==> config.mk <==
export PLATFORM = ihp-sg13g2
export DESIGN_NAME = zueirai_issue_stage
export DESIGN_NICKNAME = d
export VERILOG_FILES = /design/src/rtl/zueirai_pkg.sv /design/src/rtl/zueirai_scoreboard.sv /design/src/rtl/zueirai_issue_stage.sv
export SDC_FILE = /design/constraint.sdc
export NUM_CORES = 1
export LEC_CHECK = 0
export BUFFER_PORTS_ARGS = -buffer_cell sg13g2_buf_2
export CAP_MARGIN = 20
export CORE_MARGIN = 20
export CORE_UTILIZATION = 47
export CTS_BUF_LIST = sg13g2_buf_16
export DETAILED_ROUTE_END_ITERATION = 6
export PLACE_DENSITY = 0.78
export SYNTH_ARGS = -nofsm -noshare
export SYNTH_HDL_FRONTEND = slang
export SYNTH_HIERARCHICAL = 1
export SYNTH_SLANG_ARGS = --single-unit
==> constraint.sdc <==
create_clock -name clk -period 2.2 [get_ports clk]
set_input_delay 0.11 -clock clk [delete_from_list [all_inputs] [get_ports clk]]
set_output_delay 0.11 -clock clk [all_outputs]
set_load 0.02 [all_outputs]
==> src/rtl/zueirai_pkg.sv <==
// Shared definitions for the ZueiraI issue stage: ALU control codes,
// flag bit positions and default sizing.
package zueirai_pkg;

   typedef enum logic [2:0] {
      NOP = 3'd0,
      ADD = 3'd1,
      SUB = 3'd2,
      AND = 3'd3,
      OR  = 3'd4,
      NOT = 3'd5,
      SHL = 3'd6,
      SHR = 3'd7
   } alu_ctrl_e;

   localparam int FLAG_O = 2;
   localparam int FLAG_U = 1;
   localparam int FLAG_Z = 0;

   localparam int DATA_W_DEF = 8;
   localparam int NREGS_DEF  = 8;

endpackage

==> src/rtl/zueirai_scoreboard.sv <==
// Per-register busy scoreboard. Tracks registers with a pending write,
// arbitrates same-cycle set/clear (set wins) and flags issue hazards.
// The bypass inputs mask hazards on the register being written back this
// cycle; the top ties byp_en low when forwarding is not built in.
module zueirai_scoreboard
   import zueirai_pkg::*;
#(
   parameter int NREGS  = NREGS_DEF,
   parameter int ADDR_W = $clog2(NREGS)
) (
   input  logic              clk,
   input  logic              rst,
   input  logic              set_en,
   input  logic [ADDR_W-1:0] set_addr,
   input  logic              clr_en,
   input  logic [ADDR_W-1:0] clr_addr,
   input  logic [ADDR_W-1:0] src_a,
   input  logic [ADDR_W-1:0] src_b,
   input  logic [ADDR_W-1:0] dest,
   input  logic              dest_we,
   input  logic              byp_en,
   input  logic [ADDR_W-1:0] byp_addr,
   output logic              hazard
);

   logic [NREGS-1:0] busy;
   logic [NREGS-1:0] busy_nxt;
   logic             haz_a;
   logic             haz_b;
   logic             haz_d;

   // Clear first, then set, so a same-cycle set on the same register wins.
   // r0 is never marked busy since writes to it are discarded.
   always_comb begin
      busy_nxt = busy;
      if (clr_en) busy_nxt[clr_addr] = 1'b0;
      if (set_en && (set_addr != '0)) busy_nxt[set_addr] = 1'b1;
   end

   // Busy vector register.
   always_ff @(posedge clk or posedge rst) begin
      if (rst) busy <= '0;
      else     busy <= busy_nxt;
   end

   // Hazard detection: RAW on either source, WAW on the destination.
   always_comb begin
      haz_a  = (src_a != '0) && busy[src_a] && !(byp_en && (byp_addr == src_a));
      haz_b  = (src_b != '0) && busy[src_b] && !(byp_en && (byp_addr == src_b));
      haz_d  = dest_we && busy[dest] && !(byp_en && (byp_addr == dest));
      hazard = haz_a || haz_b || haz_d;
   end

endmodule

==> src/rtl/zueirai_issue_stage.sv <==
// Operand-issue stage for the ZueiraI ALU: register file, busy scoreboard
// and a registered valid/ready operand interface toward the ALU.
// Optional macro ZUEIRAI_WB_BYPASS_EN forwards same-cycle writeback data
// to the source reads and masks the matching scoreboard hazards.
module zueirai_issue_stage
   import zueirai_pkg::*;
#(
   parameter int DATA_W = DATA_W_DEF,
   parameter int NREGS  = NREGS_DEF,
   parameter int ADDR_W = $clog2(NREGS)
) (
   input  logic              clk,
   input  logic              rst,
   input  logic              issue_valid,
   output logic              issue_ready,
   input  logic [2:0]        issue_ctrl,
   input  logic [ADDR_W-1:0] issue_src_a,
   input  logic [ADDR_W-1:0] issue_src_b,
   input  logic [ADDR_W-1:0] issue_dest,
   input  logic              issue_we,
   output logic              alu_valid,
   input  logic              alu_ready,
   output logic [DATA_W-1:0] alu_in1,
   output logic [DATA_W-1:0] alu_in2,
   output logic [2:0]        alu_ctrl,
   output logic [ADDR_W-1:0] alu_dest,
   output logic              alu_we,
   input  logic              wb_en,
   input  logic [ADDR_W-1:0] wb_addr,
   input  logic [DATA_W-1:0] wb_data,
   input  logic [2:0]        wb_flags,
   output logic [2:0]        flags_q
);

   logic [DATA_W-1:0] regs [NREGS];
   logic [DATA_W-1:0] rd_a;
   logic [DATA_W-1:0] rd_b;
   logic              hazard;
   logic              accept;
   logic              byp_en;

`ifdef ZUEIRAI_WB_BYPASS_EN
   assign byp_en = wb_en;
`else
   assign byp_en = 1'b0;
`endif

   assign issue_ready = (!alu_valid || alu_ready) && !hazard;
   assign accept      = issue_valid && issue_ready;

   zueirai_scoreboard #(
      .NREGS  (NREGS),
      .ADDR_W (ADDR_W)
   ) u_scoreboard (
      .clk      (clk),
      .rst      (rst),
      .set_en   (accept && issue_we),
      .set_addr (issue_dest),
      .clr_en   (wb_en),
      .clr_addr (wb_addr),
      .src_a    (issue_src_a),
      .src_b    (issue_src_b),
      .dest     (issue_dest),
      .dest_we  (issue_we),
      .byp_en   (byp_en),
      .byp_addr (wb_addr),
      .hazard   (hazard)
   );

   // Source reads: r0 is hardwired to zero, optional writeback forwarding.
   always_comb begin
      rd_a = regs[issue_src_a];
      rd_b = regs[issue_src_b];
      if (byp_en && (wb_addr == issue_src_a)) rd_a = wb_data;
      if (byp_en && (wb_addr == issue_src_b)) rd_b = wb_data;
      if (issue_src_a == '0) rd_a = '0;
      if (issue_src_b == '0) rd_b = '0;
   end

   // Register file writeback; writes to r0 are dropped.
   always_ff @(posedge clk or posedge rst) begin
      if (rst) begin
         for (int i = 0; i < NREGS; i++) regs[i] <= '0;
      end else if (wb_en && (wb_addr != '0)) begin
         regs[wb_addr] <= wb_data;
      end
   end

   // Flag register follows every writeback, including ones to r0.
   always_ff @(posedge clk or posedge rst) begin
      if (rst)        flags_q <= '0;
      else if (wb_en) flags_q <= wb_flags;
   end

   // ALU-facing output register: load on accept, drop valid once consumed.
   always_ff @(posedge clk or posedge rst) begin
      if (rst) begin
         alu_valid <= 1'b0;
         alu_in1   <= '0;
         alu_in2   <= '0;
         alu_ctrl  <= 3'(NOP);
         alu_dest  <= '0;
         alu_we    <= 1'b0;
      end else if (accept) begin
         alu_valid <= 1'b1;
         alu_in1   <= rd_a;
         alu_in2   <= rd_b;
         alu_ctrl  <= issue_ctrl;
         alu_dest  <= issue_dest;
         alu_we    <= issue_we;
      end else if (alu_ready) begin
         alu_valid <= 1'b0;
      end
   end

endmodule
# Word level (Yosys, flattened, before mapping)
# Cells that the tools add are included.
[word_totals] register_bits=99 in_bits=32
[classes] bitwise_logic=6 n_reduce_logical=23 mux=25 n_lt_le_gt_ge=10
[ops] op="2-to-1 mux 8 bit" n=9
[ops] op="bitwise mux 64 bit" n=1
[ops] op="binary-select mux 8 bit (select 3 bit)" n=2
[ops] op="demux 8 bit (select 3 bit)" n=1
[ops] op="< comparator 3 x 4 -> 1 bit (second input constant)" n=4
[ops] op="greater-or-equal comparator 4 bit (second input constant)" n=3
[ops] op="NOT 3 -> 4 bit" n=3
[ops] op="nonzero test 3 bit" n=4
[ops] op="logical AND 1 bit" n=11
[ops] op="binary-select mux 1 bit (select 3 bit)" n=3
[ops] op="AND 8 bit" n=1
[ops] op="NOT 8 bit" n=1
[ops] op="bitwise OR 8 bit" n=1
[ops] op="2-to-1 mux 1 bit" n=7
[ops] op="demux 1 bit (select 3 bit)" n=2
[ops] op="greater-or-equal comparator 3 x 1 -> 1 bit (second input constant)" n=2
[ops] op="logical NOT 3 bit" n=2
[ops] op="< comparator 4 x 1 -> 1 bit (second input constant)" n=1
[ops] op="logical OR 1 bit" n=3
[ops] op="logical NOT 1 bit" n=2
[ops] op="nonzero test 2 bit" n=1

# Longest topological paths before layout
# Gate-level depths: netlist (run 1).
[logic_depth] word_depth=11 mapped_depth=11 depth_no_buf=9

# Hierarchy
# Netlist (run 1), hierarchy kept.
[by_module_without_submodules] mod="zueirai_issue_stage" instances=1 seq_area_each_um2=4066.1 area_each_um2=7637.7 cells_per_inst=325
[by_module_without_submodules] mod="zueirai_scoreboard" instances=1 seq_area_each_um2=391.9 area_each_um2=1182.9 cells_per_inst=79

# Worst setup path before layout (run 1)
# Ideal clock, no wire load.
[synth_timing] kind="input to register" startpoint="in issue_dest[1]" endpoint="reg u_scoreboard.busy[2]" n_path_buf=2 path_stages=11 arrival_ps=1228 path_slack_ps=844 required_ps=2072 path_cell_list="buf_8 > mux2_1 > nor3_2 > a221oi_1 > nand4_1 > nand4_1 > nor3_1 > buf_4 > and2_1 > nand2_1 > o21ai_1"
[synth_via] elab_chain_len=10 word_cells_on_any_way=17 classes_between="2 x order compare; 5 x mux; 1 x bitwise; 9 x reduce/logical"
[synth_lines] item="start, declared" line_no="zueirai_issue_stage.sv:19" rtl="input logic [ADDR_W-1:0] issue_dest,"
[synth_lines] item="binary-select mux 1 bit (select 3 bit)" line_no="zueirai_scoreboard.sv:50" rtl="haz_d = dest_we && busy[dest] && !(byp_en && (byp_addr == dest));"
[synth_lines] item="2-to-1 mux 1 bit (implied by the code)" line_no="zueirai_scoreboard.sv:50"
[synth_lines] item="logical AND 1 bit" line_no="zueirai_scoreboard.sv:50"
[synth_lines] item="logical OR 1 bit" line_no="zueirai_scoreboard.sv:51" rtl="hazard = haz_a || haz_b || haz_d;"
[synth_lines] item="named net hazard" line_no="zueirai_issue_stage.sv:38" rtl="logic hazard;"
[synth_lines] item="logical NOT 1 bit" line_no="zueirai_issue_stage.sv:48" rtl="assign issue_ready = (!alu_valid || alu_ready) && !hazard;"
[synth_lines] item="logical AND 1 bit" line_no="zueirai_issue_stage.sv:48"
[synth_lines] item="logical AND 1 bit" line_no="zueirai_issue_stage.sv:49" rtl="assign accept = issue_valid && issue_ready;"
[synth_lines] item="logical AND 1 bit" line_no="zueirai_issue_stage.sv:57" rtl=".set_en (accept && issue_we),"
[synth_lines] item="logical AND 1 bit" line_no="zueirai_scoreboard.sv:37" rtl="if (set_en && (set_addr != '0)) busy_nxt[set_addr] = 1'b1;"
[synth_lines] item="2-to-1 mux 8 bit" line_no="zueirai_scoreboard.sv:37"
[synth_lines] item="named net u_scoreboard.busy_nxt[2]" line_no="zueirai_scoreboard.sv:27" rtl="logic [NREGS-1:0] busy_nxt;"
[synth_lines] item="end signal, assigned" line_no="zueirai_scoreboard.sv:43" rtl="else busy <= busy_nxt;"
[synth_lines] item="end, declared" line_no="zueirai_scoreboard.sv:26" rtl="logic [NREGS-1:0] busy;"
# The timed path passes the listed nets, and every way through them passes these cells. The select of a mux whose other input is x is not followed.
# A chain may end at the register's enable or synchronous reset.

# Worst setup path in the final report (run 1)
[layout_timing] startpoint="reg u_scoreboard.busy[4]" endpoint="reg u_scoreboard.busy[2]"
[layout_via] elab_chain_len=11 word_cells_on_any_way=17 classes_between="7 x mux; 10 x reduce/logical"
[layout_lines] item="binary-select mux 1 bit (select 3 bit) (on tied branches)" line_no="zueirai_scoreboard.sv:48, zueirai_scoreboard.sv:49"
[layout_lines] item="2-to-1 mux 1 bit (on tied branches)" line_no="zueirai_scoreboard.sv:48, zueirai_scoreboard.sv:49"
[layout_lines] item="logical AND 1 bit (on tied branches)" line_no="zueirai_scoreboard.sv:48, zueirai_scoreboard.sv:49"
[layout_lines] item="logical OR 1 bit" line_no="zueirai_scoreboard.sv:51"
[layout_lines] item="logical OR 1 bit *" line_no="zueirai_scoreboard.sv:51"
[layout_lines] item="named net hazard" line_no="zueirai_issue_stage.sv:38"
[layout_lines] item="logical NOT 1 bit *" line_no="zueirai_issue_stage.sv:48"
[layout_lines] item="logical AND 1 bit *" line_no="zueirai_issue_stage.sv:48"
[layout_lines] item="logical AND 1 bit *" line_no="zueirai_issue_stage.sv:49"
[layout_lines] item="logical AND 1 bit *" line_no="zueirai_issue_stage.sv:57"
[layout_lines] item="logical AND 1 bit *" line_no="zueirai_scoreboard.sv:37"
[layout_lines] item="2-to-1 mux 8 bit *" line_no="zueirai_scoreboard.sv:37"
[layout_lines] item="named net u_scoreboard.busy_nxt[2]" line_no="zueirai_scoreboard.sv:27"
# The timed path passes the listed nets; every way through them passes the cells marked *. The select of a mux whose other input is x is not followed.

==> results of run 1 <==
==> logic make-up (layout without fill, tap and decap cells) <==
group	Yosys count	in the layout
other	1	5
flip-flops	91	91
multiplexers	122	122
AO/OA/AOI/OAI	78	78
buffers and inverters	28	129
AND/OR/NAND/NOR	77	77
XOR/XNOR	7	7
==> Yosys cell counts, types with 5 or more instances <==
library cell	instances
sg13g2_mux2_1	109
sg13g2_dfrbpq_1	91
sg13g2_o21ai_1	37
sg13g2_a22oi_1	27
sg13g2_nand2b_1	16
sg13g2_nor2b_1	15
sg13g2_mux2_2	10
sg13g2_nand4_1	8
sg13g2_a221oi_1	7
sg13g2_and2_1	7
sg13g2_nand2_1	7
sg13g2_nor2_1	7
sg13g2_xnor2_1	7
sg13g2_buf_2	6
sg13g2_buf_4	6
sg13g2_buf_8	6
sg13g2_inv_1	6
sg13g2_nand3_1	5
==> placed cells by master (no fill, tap or decap), drive strengths merged, types with 8 or more instances in the layout <==
cell type  count
mux2         119
buf          118
dfrbpq        91
o21ai         37
a22oi         27
nor2b         17
nand2b        16
inv           11
nand4          8
nand2          8
==> power breakdown <==
part	internal [W]	switching (W)	total, W
Sequential	0.00284	0.000206	0.00305
Clock	0.00112	0.000496	0.00162
Combinational	0.000555	0.000467	0.00102
Total	0.00452	0.00117	0.00569
==> per-stage QoR <==
step                      hold slack, ns  setup WS (ns)  cell area (sq um)
after floorplan                    0.229          0.444               8850
after global placement             0.283          0.483               9300
after detailed placement           0.286          0.300               9300
after CTS                         0.0737          0.350              10100
after global routing              0.0765          0.186              10100
final                             0.0896          0.337              10100
==> cell type report <==
class / instances / area (sq um)
clock inverter: 5 / 27.2
fill: 925 / 8000
inverter: 6 / 32.7
sequential: 91 / 4460
multi-input combinational: 284 / 3940
tie: 5 / 36.3
timing repair buffer: 101 / 842
clock buffer: 17 / 771
==> per-layer routing <==
layer	part of all wire, %	vias up	track usage (%)
Metal1	-	1765	-
Metal2	50	1722	18.6
Metal3	45	137	11.4
Metal4	5.4	0	0.0437
Metal5	0	-	0
==> registers in the layout, indices dropped and copies added, names as in the netlist <==
register           cells
alu_we                 1
alu_in2                8
alu_valid              1
alu_ctrl               3
regs                  56
u_scoreboard/busy      8
alu_dest               3
flags_q                3
alu_in1                8
==> final timing paths <==
path | start | to | slack, ns | depth (start not counted)
max in group asynchronous | rst | regs[44]$_DFFE_PP0P_ | 1.34 | 4
worst max-delay path | u_scoreboard/busy[4]$_DFF_PP0_ | u_scoreboard/busy[2]$_DFF_PP0_ | 0.34 | 9
worst min register to register | alu_in1[7]$_DFFE_PP0P_ | alu_in1[7]$_DFFE_PP0P_ | 0.30 | 2
worst min-delay path | issue_ctrl[0] | alu_ctrl[0]$_DFFE_PP0P_ | 0.09 | 2
min in group asynchronous | rst | u_scoreboard/busy[6]$_DFF_PP0_ | 0.30 | 2
worst max register to register | u_scoreboard/busy[4]$_DFF_PP0_ | u_scoreboard/busy[2]$_DFF_PP0_ | 0.34 | 9
==> reports/summary.md, run 1 <==
After clock tree synthesis, the clock-pin slew on the worst setup and hold paths is 0.03 ns. The proportion of synthesized area in mux cells is 26.0%, and the clock latency of the later-clocked register in the worst-skew pair is 0.21 ns. The highest-delay cell along the critical path is sg13g2_nor3_1.

For the total half-perimeter wirelength after legalization and detailed placement, the log shows 12700 um. After detailed routing, the number of vias per cell comes to 7.12. The tools report the post-cts sizing count as 0. The synthesized area per cell came out at 21.8 sq um. Max-cap violations in this run came to 0. TritonCTS built the clock tree. Tap insertion was completed with 0 tapcells.

The biggest fanout along the worst timing path was 6; the final sum of negative setup slack was 0 ns. For the synthesized netlist cell count, the log shows 404. The count of cells in the finished layout, fillers not included, comes to 509.

The synthesized design contains 91 register bits. The synthesized-area fraction occupied by xor and xnor cells was 1.15%; the instance count after placement with tap cells included was 487. The worst-case clock skew came out at 0.00664 ns.

The critical path in this run is classified as flip-flop to flip-flop. The H-tree depth is 4. At the worst endpoint, the arrival time is 1.92 ns. Walking the worst path, the cells encountered are nor2b_1 -> a21oi_1 -> a221oi_1 -> nand4_1 -> nand4_1 -> nor3_1 -> and2_1 -> nand2_1 -> o21ai_1.

In the final layout, the share of cells above drive strength 1 is 18.5%. For the pin with the worst max-slew slack, the measured transition is 0.590 ns. The final hold violation count was 0; the layout overhead on the synthesized area was 14.5%. Buffers inserted to repair hold after CTS numbered 0. The compound-gate portion of the synthesized area is 9.16%.

The via total after detailed routing was 3624; the clock sink count was 91. After detailed routing, the average wire length per cell comes to 33.1 um. The run finished, with violations left. Together, buffers and inverters on the worst path number 0. The detailed router finished its first iteration with 207 violations. The number of I/O pins is 60, and the die area is 31300 sq um.

The count of port buffers added during placement works out to 59. Across the VDD grid, the largest voltage drop is 2.54 mV. The tools report the initial antenna violation count as 0. For this run, design rule violations remaining after detail routing come to 0.

Entering global routing, the biggest net connects 17 pins. After detailed routing, the wire length on Metal2 is 8360 um. The dominant cell type by count on the critical path was sg13g2_nand4_1.

For the Yosys warning count, the log shows 4. Among cell families on the critical path, the largest total delay comes from simple AND/OR/NAND/NOR gates. The routability congestion estimate is 0.483. The number of max-fanout violations in the final report came out at 1.

The upper clock frequency limit was 0.537 GHz; the fraction of the mapped netlist area in simple logic gates was 8.31%. The final-report max-slew violation count is 0. Counting distinct cell types in the post-synthesis netlist gives 31. The via count of the first global-routing pass came out at 3725. The shortest period the worst path allows works out to 1.86 ns.

Once the floorplan was initialized, standard cells occupied 48.7% of the core. Setup repair after global routing left no endpoint under its margin. The clock passes through at most 2 buffers. The total setup buffers inserted after CTS was 0; the power per unit of standard cell area was 563 nW/um^2. Data on the critical path is required at its endpoint by 2.26 ns. In this run the cell area of the synthesized design comes to 8820 sq um. The global-route wire length before repair is 25800 um, and the number of search-and-repair iterations in the first detailed-routing pass is 5. The tools report the capturing element type of the critical path as a flip-flop. Overall track demand over capacity in global routing: 7.31%. Sorting the synthesized cells by area gives the leading types as sg13g2_dfrbpq_1 51%, sg13g2_mux2_1 22%, sg13g2_o21ai_1 3.8%.

Overall power consumption after layout is estimated at 0.00569 W. The part of the cycle the worst path needs came out at 84.7%. The biggest area contributor in the post-synthesis netlist is sg13g2_dfrbpq_1.

STA classifies the critical path startpoint as a flip-flop. In this run the remaining antenna-violating nets after routing total 0. Summed over all cells, the static leakage comes to 577 nW. Combinational family with the most area after synthesis: multiplexers. Counting the buffers created by CTS gives 17.

The net count of the finished layout is 538. The repair_antennas step left the layout with diodes totalling 0. The area share of the largest cell type after synthesis is 50.5%, and the count of endpoints failing setup in the final report is 0. The run gives 50.5% as the sequential fraction of the synthesis area. The final reports fail on fanout limit. The routed design uses 7590 um of Metal3 wire. Cells fill 55.8% of the core in the end. The logs give 16900 um for the total detailed-routing wirelength and 905 um for the wire length on Metal4. In this run the tightest slew margin relative to its limit is 76.5%.

The path type of the worst min-delay path is input pin to flip-flop. The tree is rooted in a sg13g2_buf_16. The placeable core area came out at 18100 sq um.

The peak per-stage delay on the critical path was 0.38 ns; the y dimension of the die was 177 um. The number of standard-cell rows in the floorplan was 35. The tools report the leftover overflow at the end of global routing as 0. The width of the chip works out to 177 um. The most used flip-flop cell after synthesis was sg13g2_dfrbpq_1.
(Power assumes the default switching activity.)
==> inputs of run 2 (changes only) <==
--- a/config.mk
+++ b/config.mk
@@ -5,13 +5,14 @@
 export SDC_FILE = /design/constraint.sdc
 export NUM_CORES = 1
 export LEC_CHECK = 0
+export ABC_AREA = 1
 export BUFFER_PORTS_ARGS = -buffer_cell sg13g2_buf_2
 export CAP_MARGIN = 20
 export CORE_MARGIN = 20
 export CORE_UTILIZATION = 47
 export CTS_BUF_LIST = sg13g2_buf_16
 export DETAILED_ROUTE_END_ITERATION = 6
-export PLACE_DENSITY = 0.78
+export PLACE_DENSITY = 0.8
 export SYNTH_ARGS = -nofsm -noshare
 export SYNTH_HDL_FRONTEND = slang
 export SYNTH_HIERARCHICAL = 1
==> constraint.sdc (replaced) <==
create_clock -name clk -period 1.5 [get_ports clk]
set_input_delay 0.075 -clock clk [delete_from_list [all_inputs] [get_ports clk]]
set_output_delay 0.075 -clock clk [all_outputs]
set_load 0.02 [all_outputs]
==> reports/summary.md, run 2 <==
The flow ran to the end, but the final reports show violations. The checks that failed: fanout limit. The total half-perimeter wirelength after legalization and detailed placement came out at 15900 um. The via density per instance works out to 5.86.

Highest-delay cell along the critical path: sg13g2_dfrbpq_1. The most used flip-flop cell after synthesis is sg13g2_dfrbpq_1. TritonCTS built the clock tree. For the area occupied by multi-input gates, the log shows 4490 sq um.

The start-to-end type of the worst setup path is flip-flop to flip-flop. Yosys warning count: 4. The capturing element type of the critical path was a flip-flop. The tools report the number of max-fanout violations in the final report as 1. In this run the worst path has a maximum fanout of 6. Among all cell types in the netlist, the one instantiated most often is sg13g2_nand2_1. The library cell used most frequently in the layout, excluding fill and tap cells, is sg13g2_nand2_1.

Across the routed clock network, the largest skew measured is 0.0220 ns. The post-synthesis sequential element count works out to 91. Shortest period the worst path allows: 1.37 ns. For this run, the register share of the synthesized area comes to 45.2%. The later pin in the worst-skew pair is clocked with a latency of 0.22 ns. The number of search-and-repair iterations in the first detailed-routing pass was 4; the critical path arrival was 1.47 ns. The clock net in this run drives a total of 91 sinks.

After synthesis, the largest area contributor takes up 45.2% of total cell area. After synthesis, the most frequently instantiated cells are 256 x sg13g2_nand2_1, 91 x sg13g2_dfrbpq_1, 84 x sg13g2_o21ai_1. At the placement stage, the worst setup path has a slack of 0.0227 ns. The post-route worst setup slack is 0.128 ns, and the final standard cell count with taps included and fillers excluded is 848.

Register containing the most flip-flops in the final layout: regs. Global routing used 8.26% of the available tracks across all layers. In this run the tightest slew margin relative to its limit is 89.7%. In this run the deepest clock path goes through 2 buffers. The logs give 0 for the leftover overflow at the end of global routing and 0 for the number of well taps.

In the finished design, the share of the clock period the worst path needs comes to 91.5%. After detailed routing, the number of remaining DRC violations is 0. The routed layout has 4970 vias.

Setup repair after global routing left no endpoint under its margin. The analysis attributes to cell leakage a power of 620 nW. The cell area that synthesis handed to floorplanning was 9860 sq um. The flip-flop count of the largest register after layout is 56. Traced cell by cell, the critical path runs through inv_1 -> nand2_1 -> nand3_1 -> nand2_1 -> nand2_1 -> nor2_1 -> nor2_1 -> nand2_2 -> nor3_2 -> buf_2 -> buf_2 -> mux2_1. The launching element type of the critical path is a flip-flop. The worst-margin pin slew works out to 0.259 ns. Port buffering added 59 buffers. In the post-synthesis netlist, the biggest area contributors are sg13g2_dfrbpq_1 45%, sg13g2_nand2_1 19%, sg13g2_o21ai_1 7.7%. Summed over all instances, the cell type with the most area after synthesis is sg13g2_dfrbpq_1. In the layout the commonest cells are 255 x sg13g2_nand2_1, 90 x sg13g2_dfrbpq_1, 84 x sg13g2_o21ai_1.

The maximum vdd ir drop is 13.6 mV, and the peak per-stage delay on the critical path is 0.20 ns. The tree is rooted in a sg13g2_buf_16. In this run the mean area of a mapped cell was 13.6 sq um. The core region is 20200 sq um. After the last flow step, the layout net total stands at 877. In this design, the largest share of critical-path delay is due to simple AND/OR/NAND/NOR gates. The H-tree depth is 4. Among the stages of the critical path, the cell type that occurs most often is sg13g2_nand2_1.

The routed design has 20600 um of wire. Path type of the worst min-delay path: input pin to flip-flop. The logs give 0 for the final-report max-slew violation count and 289 for the count of routing violations after the opening detailed-route iteration.

The tools report the design area as 11200 sq um. After technology mapping, the gate count stands at 727. Unique cell type count in the Yosys netlist: 27. The final hold violation count was 0.

For the count of antenna-violating nets left after detailed routing, the log shows 0. For the sequential cell area, the log shows 4460 sq um. The combined buffer and inverter count along the critical path came out at 3.

In the final timing run, aggregate negative setup slack is 0 ns. The die is 185 um tall. For this design the top-level I/O count stands at 60. The initial antenna violation count came out at 0. Compared with the post-synthesis result, the final layout area differs by 14.0%.

The required time of the critical path is 1.60 ns. The via count of the first global-routing pass is 5027. Max-cap violations in this run came to 0.

The initialized floorplan defines 37 standard-cell rows. Entering global routing, the biggest net connects 17 pins. The die covers 34200 sq um. After detailed placement, the total cell area comes to 10400 sq um.

Number of antenna cells inserted: 0. The upper clock frequency limit was 0.729 GHz; the width of the chip was 185 um. Cells with a size suffix above 1 make up 14.4% of the layout. The routability congestion estimate is 0.489, and the wire length per cell after detailed routing is 24.3 um.

Setup violations remaining at the end of the flow were counted as 0. The clock-pin slew on the worst setup and hold paths is 0.03 ns. The run gives 824 as the instance count after placement with tap cells included. For the number of CTS-inserted buffers, the log shows 17.

For this configuration, the core starts out at a cell density of 48.8%. The layout has 1157 filler cells. In this run the power density over the cells is 696 nW/um^2. The first global-routing pass estimated 32100 um of wire.
run 2: cell types whose count changed after synthesis, sizes merged, moves of 6 or more:
cell / before / now
nand2: 8 / 269
mux2: 119 / 9
nor3: 5 / 11
buf: 22 / 33
nand3: 5 / 32
xnor2: 7 / 1
a21oi: 3 / 14
a221oi: 7 / 0
inv: 6 / 67
nor2b: 17 / 27
nor2: 7 / 61
and2: 7 / 0
o21ai: 37 / 84
a22oi: 27 / 0
run 2: path summary, 6_finish.rpt:
| check | start | endpoint | slack [ns] | depth (start not counted) |
|---|---|---|---|---|
| hold reg to reg | u_scoreboard/busy[0]$_DFF_PP0_ | u_scoreboard/busy[0]$_DFF_PP0_ | 0.29 | 2 |
| max in group asynchronous | rst | regs[45]$_DFFE_PP0P_ | 0.87 | 4 |
| setup reg to reg | u_scoreboard/busy[2]$_DFF_PP0_ | alu_dest[2]$_DFFE_PP0P_ | 0.13 | 12 |
| min in group asynchronous | rst | alu_in2[5]$_DFFE_PP0P_ | 0.17 | 2 |
| hold / removal | wb_data[3] | regs[3]$_DFFE_PP0P_ | 0.05 | 3 |
| setup / recovery | u_scoreboard/busy[2]$_DFF_PP0_ | alu_dest[2]$_DFFE_PP0P_ | 0.13 | 12 |
run 2: cell families (layout without fill, tap and decap cells):
kind of cell / after synthesis / after routing / share of synthesized area (%)
multiplexers: 9 / 9 / 1.71
buffers and inverters: 100 / 219 / 9.28
other: 1 / 3 / 0.0736
AO/OA/AOI/OAI: 99 / 99 / 9.15
flip-flops: 91 / 91 / 45.2
AND/OR/NAND/NOR: 421 / 421 / 33.7
XOR/XNOR: 6 / 6 / 0.883
run 2: power by group:
group / internal, W / switching [W]
logic: 0.000498 / 0.000740
clock network: 0.00164 / 0.000759
registers: 0.00397 / 0.000209
total: 0.00611 / 0.00171
run 2: final cells by class:
| class | instances | share of cell area (%) |
|---|---|---|
| clock inverter | 5 | 0.242 |
| timing repair buffer | 130 | 9.59 |
| multi-input combinational | 535 | 39.9 |
| sequential | 91 | 39.7 |
| inverter | 67 | 3.54 |
| tie | 3 | 0.194 |
| clock buffer | 17 | 6.86 |
run 2: per-stage QoR:
stage | hold slack (ns) | power (W) | utilization, %
3_3_place_gp | 0.264 | 0.00538 | 51.5
4_1_cts | 0.0335 | 0.00783 | 55.4
5_1_grt | 0.000698 | 0.00810 | 55.6
6_report | 0.0471 | 0.00782 | 55.6
3_5_place_dp | 0.268 | 0.00541 | 51.5
2_1_floorplan | 0.156 | 0.00496 | -
run 2: layer usage:
layer	vias to the layer above	routed length, um	global-route usage, %
Metal5	-	50	0
Metal2	2245	9910	20.0
Metal3	142	9680	13.7
Metal4	5	937	0
Metal1	2578	-	-
run 2: worst min-delay path: cells and delay by family:
kind | cells | cell delay (ns)
AO/OA/AOI/OAI | 1 | 0.04
buffers and inverters | 1 | 0.08
AND/OR/NAND/NOR | 1 | 0.04
run 2: repair_timing:
action | CTS | global route
setup endpoints to repair | 0 | 27
hold buffers | 0 | 1
hold endpoints to repair | 0 | 2
gates resized for setup | 0 | 7
setup buffers | 0 | 1
==> inputs of run 3 (changes only) <==
==> constraint.sdc (replaced) <==
create_clock -name clk -period 1.5 [get_ports clk]
set_input_delay 0.375 -clock clk [delete_from_list [all_inputs] [get_ports clk]]
set_output_delay 0.375 -clock clk [all_outputs]
set_load 0.02 [all_outputs]
==> reports/summary.md, run 3 (synthesized netlist as in run 2, its figures left out) <==
The core region is 20200 sq um. The part of the cycle the worst path needs is 97.4%. For the number of nets in the layout, the log shows 899. TritonCTS built the clock tree.

Global routing used 8.25% of the available tracks across all layers. The initial antenna violation count was 0. For this block, wires on Metal2 add up to 10200 um. At the worst endpoint, the required time is 1.12 ns. In this run the power spent charging and discharging nets is 0.00172 W.

For this design, the slowest cell found on the critical path is sg13g2_nand3_1. The start-to-end type of the worst setup path was input pin to output port. Net switching is 21.8% of the power. Summed over all failing endpoints, the final setup total negative slack is 0 ns.

The number of buffers and inverters on the critical path is 4. Once the floorplan was initialized, standard cells occupied 48.8% of the core. The path type of the worst min-delay path was flip-flop to flip-flop.

The critical path goes through buf_8 -> buf_8 -> nand2_2 -> nand3_1 -> nand3_1 -> nand2_1 -> nand2_2 -> nand2_2 -> buf_1 -> nor2_2 -> buf_8. The number of well taps was 0. The via density per instance works out to 5.84.

The top cell types in the final layout, fill and taps aside, are 250 x sg13g2_nand2_1, 84 x sg13g2_o21ai_1, 84 x sg13g2_dfrbpq_1. At the end of routability-driven placement, the weighted congestion stood at 0.480. The y dimension of the die is 185 um. The register with the most flip-flops in the final layout is regs. Per report_power, the sequential group accounts for 53.1% of the total. The routed design has 20700 um of wire. The detailed router finished its first iteration with 304 violations. The largest single stage delay on the critical path is 0.10 ns.

The via count of the first global-routing pass is 5015, and the worst-case clock skew is 0.00440 ns. Family with the most delay on the worst path: simple AND/OR/NAND/NOR gates. The H-tree depth was 4. STA puts the critical path data arrival time at 1.09 ns. The worst-margin pin slew works out to 0.232 ns.

The logs give 91 for the clock sink count and 0 for the final-report max-slew violation count. The finished layout holds 870 standard cells, fillers aside. The run finished, with violations left.

The design draws 0.00788 W. Based on the critical path, the design can be clocked at up to 0.685 GHz. The count of port buffers added during placement was 59; the number of CTS-inserted buffers was 17.

The repair_antennas step left the layout with diodes totalling 0. The clock latency of the later-clocked register in the worst-skew pair is 0.21 ns, and the clock network power share is 30.5%. The shortest period the worst path allows was 1.46 ns; the count of hold-fix buffers inserted at cts was 0.

Leading cell type in the layout, fill and taps excluded: sg13g2_nand2_1. Of all nets on the critical path, the largest fanout is 5. The final reports fail on fanout limit.

STA classifies the critical path endpoint as an output port. The number of I/O pins was 60; the power per unit of standard cell area was 679 nW/um^2. The filler cells instantiated in the layout total 1103.

The final hold violation count was 0; the wire length per cell after detailed routing was 23.8 um. Clock-pin slew was measured on the worst setup and hold paths at 0.03 ns. CTS placed an instance of sg13g2_buf_16 at the clock tree root.

In the detailed route, the total length drawn on Metal4 is 977 um. The maximum number of pins on one net before global-route repair was 17; the maximum vdd ir drop was 22.7 mV. The total half-perimeter wirelength after legalization and detailed placement is 16000 um.

For the instance count after placement with tap cells included, the log shows 842. The run gives 1 as the number of max-fanout violations in the final report. The flip-flop count of the largest register after layout is 56, and the share of final-layout standard cells stronger than drive strength 1 is 17.6%. Detailed routing placed a total of 9460 um of wire on Metal3. STA classifies the critical path startpoint as an input pin. The leftover overflow at the end of global routing was 0.

The static leakage was 612 nW; the global-route wire length before repair was 32200 um. The width of the chip was 185 um. The worst pin sits at a relative slew slack of 90.7%.

Max-cap violations in this run came to 0. The placed instances occupy a cell area of 10600 sq um. The die covers 34200 sq um.

Before antenna repair, the detailed router went through 4 iterations. Internal power comes to 0.00616 W. In the routed design, unresolved DRC markers number 0. Buffer depth of the longest clock path: 2. The final route contains 5078 vias. Setup violations remaining at the end of the flow were counted as 0. The setup slack at placement was -0.173 ns. The post-route worst setup slack was 0.0395 ns.

The detail route stage leaves a number of antenna-violating nets equal to 0. The logs give 11600 sq um for the design area and 16.4% for the part of the total power dissipated in combinational logic. The floorplan has 37 rows. Compared with the post-synthesis result, the final layout area differs by 17.7%.
## run 3: area by class of cell
| type | instances | area [sq um] | share of cell area, % |
|---|---|---|---|
| Multi-Input combinational cell | 535 | 4530 | 39.1 |
| Sequential cell | 91 | 4470 | 38.5 |
| Timing Repair Buffer | 152 | 1370 | 11.8 |
| Clock buffer | 17 | 771 | 6.65 |
| Inverter | 67 | 405 | 3.49 |
| Clock inverter | 5 | 27.2 | 0.235 |
| Tie cell | 3 | 21.8 | 0.188 |
## run 3: per-layer routing
metal	vias to the layer above	share of wire [%]	GRT usage [%]
Metal5	-	0.25	0
Metal4	7	4.7	0.106
Metal3	168	46	13.5
Metal2	2275	49	20.2
Metal1	2628	-	-
## run 3: power groups by stage
stage / clock network, W / logic [W] / registers, W
final: 0.00240 / 0.00130 / 0.00419
after global routing: 0.00250 / 0.00143 / 0.00423
after CTS: 0.00242 / 0.00126 / 0.00418
after detailed placement: 0 / 0.00124 / 0.00420
after global placement: 0 / 0.00122 / 0.00419
after floorplan: 0 / 0.000696 / 0.00427
## run 3: worst reg2reg max path: cells and delay by family (launching register included)
family,cells,stage delay [ns]
flip-flops,1,0.19
buffers and inverters,4,0.31
AND/OR/NAND/NOR,9,0.66
AO/OA/AOI/OAI,1,0.11
## run 3: worst paths after layout
path	startpoint	slack, ns	to	depth (start not counted)
max in group asynchronous	rst	0.62	alu_ctrl[0]$_DFFE_PP0P_	4
min in group asynchronous	rst	0.57	regs[23]$_DFFE_PP0P_	3
hold / removal	u_scoreboard/busy[0]$_DFF_PP0_	0.28	u_scoreboard/busy[0]$_DFF_PP0_	2
hold reg to reg	u_scoreboard/busy[0]$_DFF_PP0_	0.28	u_scoreboard/busy[0]$_DFF_PP0_	2
setup / recovery	issue_dest[1]	0.04	issue_ready	11
setup reg to reg	u_scoreboard/busy[2]$_DFF_PP0_	0.10	u_scoreboard/busy[4]$_DFF_PP0_	14
## run 3: metrics by stage
stage / hold slack, ns / utilization, %
CTS: 0.278 / 56.6
detailed placement: 0.267 / 52.5
floorplan: 0.246 / -
finish: 0.280 / 57.4
global route: 0.305 / 57.4
global placement: 0.264 / 52.5
## run 3: timing repair
item / CTS / global route
setup buffers: 1 / 5
gates resized for setup: 4 / 26
pin swaps: 5 / 12
cloned: 0 / 0
setup endpoints to repair: 1 / 27
endpoints found under the hold margin: 0 / 0
